## src/rtl/pipe_pkg.sv

```systemverilog
// Shared types and constants for the pipeline front-end controller.
// Latency: n/a (declarations only).
// Backpressure: n/a.
package pipe_pkg;

  typedef enum logic [1:0] {
    RUN   = 2'd0,
    FLUSH = 2'd1,
    IWAIT = 2'd2
  } state_t;

  // Register $zero never carries a real dependency.
  localparam logic [4:0] REG_ZERO = 5'd0;

  // All-zero word (sll $0,$0,0); IF/ID loads this when flushed.
  localparam logic [31:0] NOP_INSTR = 32'h0000_0000;

endpackage

```

## src/rtl/pipeline_hazard_ctrl_sat_counter.sv

```systemverilog
// Saturating event counter with synchronous clear.
// Latency: count reflects an inc one clock after it is sampled.
// Backpressure: none; holds at all-ones instead of wrapping, clr wins over inc.
module sat_counter #(
  parameter int W = 16
) (
  input  logic         clk,
  input  logic         reset,
  input  logic         clr,
  input  logic         inc,
  output logic [W-1:0] count
);

  // Count events, stick at the maximum, clear on request.
  always_ff @(posedge clk or posedge reset) begin
    if (reset) begin
      count <= '0;
    end else if (clr) begin
      count <= '0;
    end else if (inc && (count != {W{1'b1}})) begin
      count <= count + W'(1);
    end
  end

endmodule

```

## src/rtl/pipeline_hazard_ctrl.sv

```systemverilog
// Front-end sequencing for the 5-stage pipeline: PC/IF-ID enables, flushes, bubbles.
// Latency: control outputs are combinational (same cycle); state/counters update on clk.
// Backpressure: imem wait and load-use stall the PC and IF/ID; branch flush overrides both.
module pipeline_hazard_ctrl
  import pipe_pkg::*;
#(
  parameter int FLUSH_CYCLES = 1,
  parameter int CNT_W        = 16
) (
  input  logic             clk,
  input  logic             reset,
  input  logic [4:0]       ifid_rs,
  input  logic [4:0]       ifid_rt,
  input  logic             ifid_uses_rt,
  input  logic             idex_mem_read,
  input  logic [4:0]       idex_rt,
  input  logic             branch_taken,
  input  logic             imem_ready,
  input  logic             clear_counters,
  output logic             pc_write,
  output logic             if_id_write,
  output logic             if_id_flush,
  output logic             id_ex_flush,
  output logic [CNT_W-1:0] stall_count,
  output logic [CNT_W-1:0] flush_count
);

  // Remaining wrong-path slots after the branch cycle itself.
  localparam logic [1:0] FLUSH_RELOAD = 2'(FLUSH_CYCLES - 1);

  state_t     state, next_state;
  logic [1:0] flush_left, next_left;
  logic       load_use;

  // Load in EX writes a register the ID instruction reads.
  assign load_use = idex_mem_read && (idex_rt != REG_ZERO) &&
                    ((idex_rt == ifid_rs) || (ifid_uses_rt && (idex_rt == ifid_rt)));

  // State and flush down-counter register.
  always_ff @(posedge clk or posedge reset) begin
    if (reset) begin
      state      <= RUN;
      flush_left <= 2'd0;
    end else begin
      state      <= next_state;
      flush_left <= next_left;
    end
  end

  // Next state and control outputs; priority branch > imem wait > load-use.
  always_comb begin
    next_state  = state;
    next_left   = flush_left;
    pc_write    = 1'b1;
    if_id_write = 1'b1;
    if_id_flush = 1'b0;
    id_ex_flush = 1'b0;
    if (reset) begin
      pc_write    = 1'b0;
      if_id_write = 1'b0;
      if_id_flush = 1'b1;
      id_ex_flush = 1'b1;
    end else if (branch_taken) begin
      // PC loads the target even if imem is stalled.
      if_id_flush = 1'b1;
      id_ex_flush = 1'b1;
      if (FLUSH_CYCLES > 1) begin
        next_state = FLUSH;
        next_left  = FLUSH_RELOAD;
      end else begin
        next_state = imem_ready ? RUN : IWAIT;
        next_left  = 2'd0;
      end
    end else begin
      case (state)
        FLUSH: begin
          if_id_flush = 1'b1;
          id_ex_flush = 1'b1;
          pc_write    = imem_ready;
          if (imem_ready) begin
            next_left = flush_left - 2'd1;
            if (flush_left == 2'd1) begin
              next_state = RUN;
            end
          end
        end
        default: begin
          // RUN and IWAIT share outputs; IWAIT leaves once imem responds.
          if (!imem_ready) begin
            pc_write    = 1'b0;
            if_id_write = 1'b0;
            id_ex_flush = 1'b1;
            next_state  = IWAIT;
          end else begin
            next_state = RUN;
            if (load_use) begin
              pc_write    = 1'b0;
              if_id_write = 1'b0;
              id_ex_flush = 1'b1;
            end
          end
        end
      endcase
    end
  end

  sat_counter #(.W(CNT_W)) u_stall_cnt (
    .clk   (clk),
    .reset (reset),
    .clr   (clear_counters),
    .inc   (!pc_write),
    .count (stall_count)
  );

  sat_counter #(.W(CNT_W)) u_flush_cnt (
    .clk   (clk),
    .reset (reset),
    .clr   (clear_counters),
    .inc   (if_id_flush),
    .count (flush_count)
  );

endmodule

```

## config.mk

```make
export PLATFORM = ihp-sg13g2
export DESIGN_NAME = pipeline_hazard_ctrl
export DESIGN_NICKNAME = d
export VERILOG_FILES = /design/src/rtl/pipe_pkg.sv /design/src/rtl/pipeline_hazard_ctrl_sat_counter.sv /design/src/rtl/pipeline_hazard_ctrl.sv
export SDC_FILE = /design/constraint.sdc
export NUM_CORES = 1
export LEC_CHECK = 0
export BUFFER_PORTS_ARGS = -buffer_cell sg13g2_buf_2
export CAP_MARGIN = 40
export CORE_MARGIN = 17
export CORE_UTILIZATION = 28
export CTS_BUF_LIST = sg13g2_buf_8
export DETAILED_ROUTE_END_ITERATION = 8
export MAX_ROUTING_LAYER = Metal4
export SYNTH_ARGS = -nofsm -noshare
export SYNTH_HDL_FRONTEND = slang
export SYNTH_SLANG_ARGS = --single-unit
export TNS_END_PERCENT = 100
```

## constraint.sdc

```tcl
create_clock -name clk -period 1.5 [get_ports clk]
set_input_delay 0.075 -clock clk [delete_from_list [all_inputs] [get_ports clk]]
set_output_delay 0.075 -clock clk [all_outputs]
set_load 0.005 [all_outputs]
```

-- Word-level counts from Yosys, hierarchy flattened
Cells that the tools add are included.
- memory bits (read-only): 0
- register bits: 36
- input port bits: 22
- logic and storage cells: 58
- latch bits: 0
- bits in writable memories: 0
- memories: 0
- bitwise operators: 1
- order comparisons: 0
- multipliers: 0
- multiplexer cells: 28
- reduce and logical (&&, ||, !) cells: 14
- equality and inequality tests: 8
- add/sub/neg operators: 3
- shifts and indexed selects: 0
- div/mod/pow operators: 0
- operators by type and width (kind ; count):
    2-to-1 mux 16 bit ; 4
    adder 16 x 1 -> 16 bit (second input constant) ; 2
    inequality test 16 bit (second input constant) ; 2
    2-to-1 mux 1 bit ; 16
    2-to-1 mux 2 bit ; 8
    == test 5 bit ; 2
    nonzero test 2 bit ; 4
    inequality test 3 bit (second input constant) ; 2
    AND reduction 3 bit ; 2
    logical AND 1 bit ; 5
    nonzero test 5 bit ; 1
    == test 2 x 1 -> 1 bit (second input constant) ; 2
    subtractor 2 x 1 -> 2 bit (second input constant) ; 1
    logical NOT 1 bit ; 1
    logical OR 1 bit ; 1
    inverter 1 bit ; 1

-- Logic depth before layout (Yosys ltp)
Gate-level depths: netlist of run 1.
- depth in word-level cells: 13
- depth in mapped cells: 8
- depth with buffers taken out: 6

-- By module
A second synthesis of run 1 with hierarchy kept.
- cells, all modules: 218
- area, all modules: 3420.1 µm²
- by module, submodules not included (module ; times used ; cells each ; seq. area each (µm²) ; area an instance (µm²)):
    sat_counter ; 2 ; 97 ; 783.8 ; 1562.2
    pipeline_hazard_ctrl ; 1 ; 24 ; 0.0 ; 295.7

-- Worst setup path before layout of run 1
OpenSTA, ideal clock, no wires.
- path type: reg2reg
- start point: register u_flush_cnt.count[1]
- end point: register u_flush_cnt.count[12]
- cell stages (with the launch flop): 7
- buffers on the path: 0
- clock period less this slack: 1.247 ns
- setup slack: 0.253 ns
- setup time: 0.122 ns
- data arrival time: 1.125 ns
- cell sequence: dfrbpq_1 and4_2 nand4_1 nor4_1 nand3_1 xor2_1 nor2_1
- longest elaborated chain between the ends: 3
- elaborated cells between the ends (all ways): 6
- classes of those cells: 1 x add/sub; 1 x eq/ne; 2 x mux; 2 x reduce/logical
- ends and longest elaborated chain (element ; line ; text):
    start, declared ; pipeline_hazard_ctrl_sat_counter.sv:11 ; output logic [W-1:0] count
    start signal, assigned ; pipeline_hazard_ctrl_sat_counter.sv:21 ; count <= count + W'(1);
    adder 16 x 1 -> 16 bit / inequality test 16 bit (equally long branches) ; pipeline_hazard_ctrl_sat_counter.sv:21, pipeline_hazard_ctrl_sat_counter.sv:20 ;
    2-to-1 mux 16 bit / logical AND 1 bit (equally long branches) ; pipeline_hazard_ctrl_sat_counter.sv:20 ; end else if (inc && (count != {W{1'b1}})) begin
    2-to-1 mux 16 bit / nonzero test 2 bit (equally long branches) ; - ;
Parallel ways exist; a longest one is shown, timed or not. The select of a mux whose other input is x is not followed.
A chain may end at the register's enable or synchronous reset.

-- Worst setup path in the final report of run 1
Ends and elaborated chain as after synthesis.

==> run metrics, run 1 <==
GR Overflow Total 0; final net count 316; number of placement rows 28; Cell variety after synth 25; Skew-Pair Late Insertion Delay 170 ps; Mapped Cells 213; largest net degree at the start of global routing 9; PD cells 469 nW/um2; Final Max Slew Viols 0; initial antenna violation count 0; Post-CTS Setup Bufs 0; routed via count ~1700; final worst path period share 93.0%; Max clock buf depth 2; critical path class flip-flop to flip-flop; YS warnings 1; final std cells w/o fill 292; DR pass1 iterations 4; CP max FO 4; register area share after synthesis 46.4%; drt first-iter violations a little under 90; Layout area overhead 24.3%; Comb power frac approximately 6.3%; syn avg cell area 15.9 um2; placer congestion estimate approximately 0.63; setup ws final 105 ps; Sw Ratio around 15%; Highest Clock Rate 717 MHz; Hold Path Class input port to flip-flop; cts bufs inserted 9; vias in the first global route 1766; CTS tree built; P_sw 0.304 mW; max-fanout violation count 0; Routed WL 7.02 mm; ANT nets after route 0; WP data arrival between 1000 and 1500 ps; Final Hold Viols 0; Pleak 477 nW; crit-path cells and4_2 -> nand4_1 -> nor4_1 -> nand3_1 -> xor2_1 -> nor2_1; Mapped Area 3380 um2; Cell Int Power 1.67 mW; first-pass GRT wire length 11.2 mm; Tapcells 0; Synth Register Bits 32; top post-synthesis cells by area dfrbpq_1 (46%), nor2_1 (6.2%), xor2_1 (5.6%); Placement Setup Slack between 70 and 80 ps; Clock power frac 33.8%; Finished Core Util between 30% and 40%; core area between 10000 and 15000 um2; clk slew on worst S/H paths approximately 20 ps; Worst Tran Pin Value 310 ps; fraction of layout cells with a size suffix above 1 about a quarter; die span in x 144 um; # diodes 0; Setup violations, final 0; relative slew slack 87.6%; sequential fraction of design power 59.8%; Die Span Y roughly 140 um; Clock Skew 1.38 ps; total of max-cap violations 0; hold buffer count at CTS 0; Tmin final 1400 ps; H-Tree Depth 3; WL/cell about 24 um; CP peak stage delay 300 ps; Die ar. 20700 um2; worst path required time 1540 ps; share of the synthesized area in the top cell type 46.4%; crit path launch type flip-flop; Post-route DRC 0; I/O pins 58; status finished clean; CTS sink cnt 32; Initial Utilization 29.2%; Cells after DPL 283; IO buf count 57; RSZ-0062 raised after global routing yes; slowest CP cell nor4_1; Worst setup EP type flip-flop; Final Power 1.97 mW; maximum vdd drop approximately 5.2 mV; Hold WS ~80 ps; Vias/cell approximately 5.7; Resize count post-CTS 0; detailed placement HPWL 5.70 mm; Root Buffer buf_8; Mapped Nets ~240; global-route usage over all layers 6.83%; cell accounting for the most synthesized area dfrbpq_1
-- path summary, 6_finish.rpt --
path	startpoint	slack [ps]	to	cells after the start
min in group asynchronous	reset	280	u_flush_cnt.count[15]	2
max in group asynchronous	reset	870	u_stall_cnt.count[5]	4
setup reg to reg	u_flush_cnt.count[1]	100	u_flush_cnt.count[12]	6
hold / removal	clear_counters	80	u_stall_cnt.count[0]	2
setup / recovery	u_flush_cnt.count[1]	100	u_flush_cnt.count[12]	6
hold reg to reg	u_stall_cnt.count[12]	320	u_stall_cnt.count[12]	2
-- layout make-up --
cell class | instances | area [um2]
Fill cell | 772 | 7380
Clock buffer | 9 | 212
Sequential cell | 32 | 1570
Timing Repair Buffer | 79 | 682
Inverter | 18 | 98.0
Multi-Input combinational cell | 154 | 1640
-- state kept, by name, indices dropped and copies added, names as in the netlist --
name,count
u_flush_cnt.count,16
u_stall_cnt.count,16
-- layout by cell type, fill, tap and decap left out, drive strengths merged --
cell type | netlist | routed
dfrbpq | 32 | 32
inv | 18 | 18
a22oi | 1 | 1
and2 | 3 | 3
a21o | 6 | 6
nor2b | 8 | 8
nor3 | 8 | 8
and4 | 11 | 11
a21oi | 13 | 13
buf | 9 | 88
and3 | 2 | 2
or2 | 1 | 1
nand2b | 2 | 2
nand4 | 5 | 5
nor4 | 4 | 4
nor2 | 29 | 29
xor2 | 13 | 13
nand3 | 18 | 18
xnor2 | 10 | 10
mux2 | 7 | 7
or4 | 2 | 2
nand2 | 6 | 6
o21ai | 5 | 5
-- power groups by stage --
stage | combinational [mW] | clock [mW] | sequential (mW)
5_1_grt | 0.141 | 0.725 | 1.18
3_3_place_gp | 0.126 | 0 | 1.19
2_1_floorplan | 0.0657 | 0 | 1.19
4_1_cts | 0.129 | 0.682 | 1.18
3_5_place_dp | 0.128 | 0 | 1.19
6_report | 0.125 | 0.667 | 1.18
-- critical path, delay by kind of cell, from the launching register on --
kind,cells,cell delay [ps]
and+or+nand+nor,5,950
DFF,1,210
xor gates and xnor gates,1,120
-- metrics by stage --
stage          cell area, um2  TNS, ps
2_1_floorplan            3380        0
3_3_place_gp             3990        0
3_5_place_dp             3990        0
4_1_cts                  4200        0
5_1_grt                  4200    -22.1
6_report                 4200        0
-- logic make-up (layout without fill, tap and decap cells) --
kind of cell	after synthesis	in the layout	synth area share (%)
xor+xnor	23	23	9.88
simple gates	99	99	27.5
mux	7	7	3.76
buf+inv	27	106	5.05
flops	32	32	46.4
compound gates	25	25	7.41
-- per-layer routing --
metal / vias to the layer above / wire (um) / global-route usage (%) / share of wire, %
Metal1: 915 / - / - / -
Metal2: 714 / 3940 / 12.4 / 56
Metal3: 24 / 3000 / 7.79 / 43
Metal4: 0 / 79 / 0 / 1.1
Metal5: - / 0 / - / 0
-- synthesized netlist by cell type --
cell	count
nor4_1	4
dfrbpq_1	32
and4_2	1
a21o_1	6
o21ai_1	5
nand4_1	5
inv_1	18
and4_1	10
nor2_1	29
nand3_1	18
xor2_1	13
and2_1	3
a22oi_1	1
nand2b_1	2
nor2b_1	8
nand2_1	6
mux2_1	7
or2_1	1
or4_1	2
buf_2	4
a21oi_1	13
and3_1	2
nor3_1	8
buf_1	5
xnor2_1	10
Note: power is estimated with default switching activity, not from simulation.
==> run 2: changes to the inputs <==
--- a/config.mk
+++ b/config.mk
@@ -7,11 +7,13 @@
 export LEC_CHECK = 0
 export BUFFER_PORTS_ARGS = -buffer_cell sg13g2_buf_2
 export CAP_MARGIN = 40
+export CORE_ASPECT_RATIO = 0.8
 export CORE_MARGIN = 17
 export CORE_UTILIZATION = 28
 export CTS_BUF_LIST = sg13g2_buf_8
 export DETAILED_ROUTE_END_ITERATION = 8
 export MAX_ROUTING_LAYER = Metal4
+export RECOVER_POWER = 100
 export SYNTH_ARGS = -nofsm -noshare
 export SYNTH_HDL_FRONTEND = slang
 export SYNTH_SLANG_ARGS = --single-unit
==> run metrics, run 2 (synthesized netlist as in run 1, its figures left out) <==
biggest regs u_flush_cnt.count (16), u_stall_cnt.count (16); maximum vdd drop 8.16 mV (+58%); core area 11600 um2 (-0.14%); DR pass1 iterations 4 (unchanged); H-Tree Depth 3 (unchanged); largest net degree at the start of global routing 9 (unchanged); Tmin final 1390 ps (-6.06 ps); RSZ-0062 raised after global routing no; placer congestion estimate 0.588 (-6.5%); vias in the first global route 1812 (+2.6%); crit path launch type flip-flop; WL/cell 24.0 um (-0.23%); Final Hold Viols 0 (unchanged); I/O pins 58 (unchanged); die span in x 157 um (+9.0%); total of max-cap violations 0 (unchanged); Die Span Y 132 um (-8.1%); max-fanout violation count 0 (unchanged); IO buf count 57 (unchanged); Highest Clock Rate 720 MHz (+0.44%); Pleak 473 nW (-0.75%); Cells after DPL 288 (+1.8%); final setup TNS 0 ps (unchanged); cts bufs inserted 9 (unchanged); GR Overflow Total 0 (unchanged); Reg area 1570 um2 (unchanged); clk slew on worst S/H paths 20 ps (about the same); Finished Core Util 36.2% (-0.090 points); Skew-Pair Late Insertion Delay 170 ps (about the same); Post-route DRC 0 (unchanged); Worst setup EP type flip-flop; first-pass GRT wire length 11.2 mm (-0.26%); PD cells 473 nW/um2 (+0.86%); final std cells w/o fill 298 (+2.1%); Routed WL 7.14 mm (+1.8%); area of the multi-input gates 1650 um2 (+0.44%); worst path required time 1550 ps (about the same); Initial Utilization 29.2% (+0.041 points); initial antenna violation count 0 (unchanged); Final Power 1.98 mW (+0.47%); WP data arrival 1440 ps (about the same); Setup violations, final 0 (unchanged); # diodes 0 (unchanged); most frequent cells in the layout buf_1 (62), dfrbpq_1 (32), nor2_1 (29), buf_2 (23); fraction of layout cells with a size suffix above 1 11.4% (-13 points); drt first-iter violations 89 (+2.3%); final net count 322 (+1.9%); Vias/cell 5.69 (+0.54%); Worst Tran Pin Value 321 ps (+11.0 ps); final worst path period share 92.6% (-0.40 points); relative slew slack 87.2% (-0.44 points); most common cell after layout, fill and taps aside buf_1; status finished clean; routed via count 1696 (+2.6%); Hold WS 183 ps (+105 ps); global-route usage over all layers 6.48% (-0.35 points); Clock Skew 3.12 ps (+1.74 ps); Fill cells 772 (unchanged); Final Max Slew Viols 0 (unchanged); detailed placement HPWL 5.65 mm (-1.0%); Root Buffer buf_8; Hold Path Class input port to flip-flop; CP max FO 4 (unchanged); Die ar. 20700 um2 (+0.22%); CTS tree built; Tapcells 0 (unchanged); critical path class flip-flop to flip-flop; Max clock buf depth 2 (unchanged); Layout area overhead 23.8%; number of placement rows 25 (-11%); CTS sink cnt 32 (unchanged); ANT nets after route 0 (unchanged)
-- run 2: per-stage QoR --
| step | instance area, um2 | setup WS [ps] |
|---|---|---|
| 6_report | 4190 | 111 |
| 5_1_grt | 4190 | 13.9 |
| 4_1_cts | 4240 | 60.9 |
| 3_5_place_dp | 4030 | 78.4 |
| 3_3_place_gp | 4030 | 117 |
| 2_1_floorplan | 3380 | 253 |
-- run 2: final timing paths --
check,startpoint,endpoint,slack [ps],cells after the start
max,u_flush_cnt.count[1],u_flush_cnt.count[12],110,7
max reg2reg,u_flush_cnt.count[1],u_flush_cnt.count[12],110,7
max in group asynchronous,reset,u_stall_cnt.count[4],750,4
min in group asynchronous,reset,u_flush_cnt.count[4],260,2
min reg2reg,u_stall_cnt.count[12],u_stall_cnt.count[12],320,2
min,clear_counters,u_stall_cnt.count[2],180,3
-- run 2: repair_timing --
item	4_1_cts	5_1_grt
hold buffers	0	0
endpoints found under the setup margin	0	9
setup buffers	0	1
resized for setup	0	2
-- run 2: per-layer routing --
metal	track usage, %	up-vias	wire, um
Metal1	-	930	-
Metal2	11.7	755	4200
Metal3	7.51	11	2920
Metal4	0	0	19
Metal5	-	-	0
-- run 2: final cells by class --
class | count | area share, %
flip-flops and latches | 32 | 37.5
repair buffers | 85 | 15.7
clock buffers | 9 | 5.07
inverters | 18 | 2.34
multi-input cells | 154 | 39.4
-- run 2: worst max-delay path: stages (launching register included) --
cell	delay, ps
dfrbpq_1	210
and4_2	230
nand4_1	130
buf_2	130
nor4_1	240
nand3_1	160
xor2_1	120
nor2_1	50
-- run 2: report_power, final --
part / internal, mW / switching [mW] / total (mW)
logic: 0.0557 / 0.0675 / 0.123
clock network: 0.439 / 0.239 / 0.678
registers: 1.17 / 0.00786 / 1.18
total: 1.67 / 0.314 / 1.98
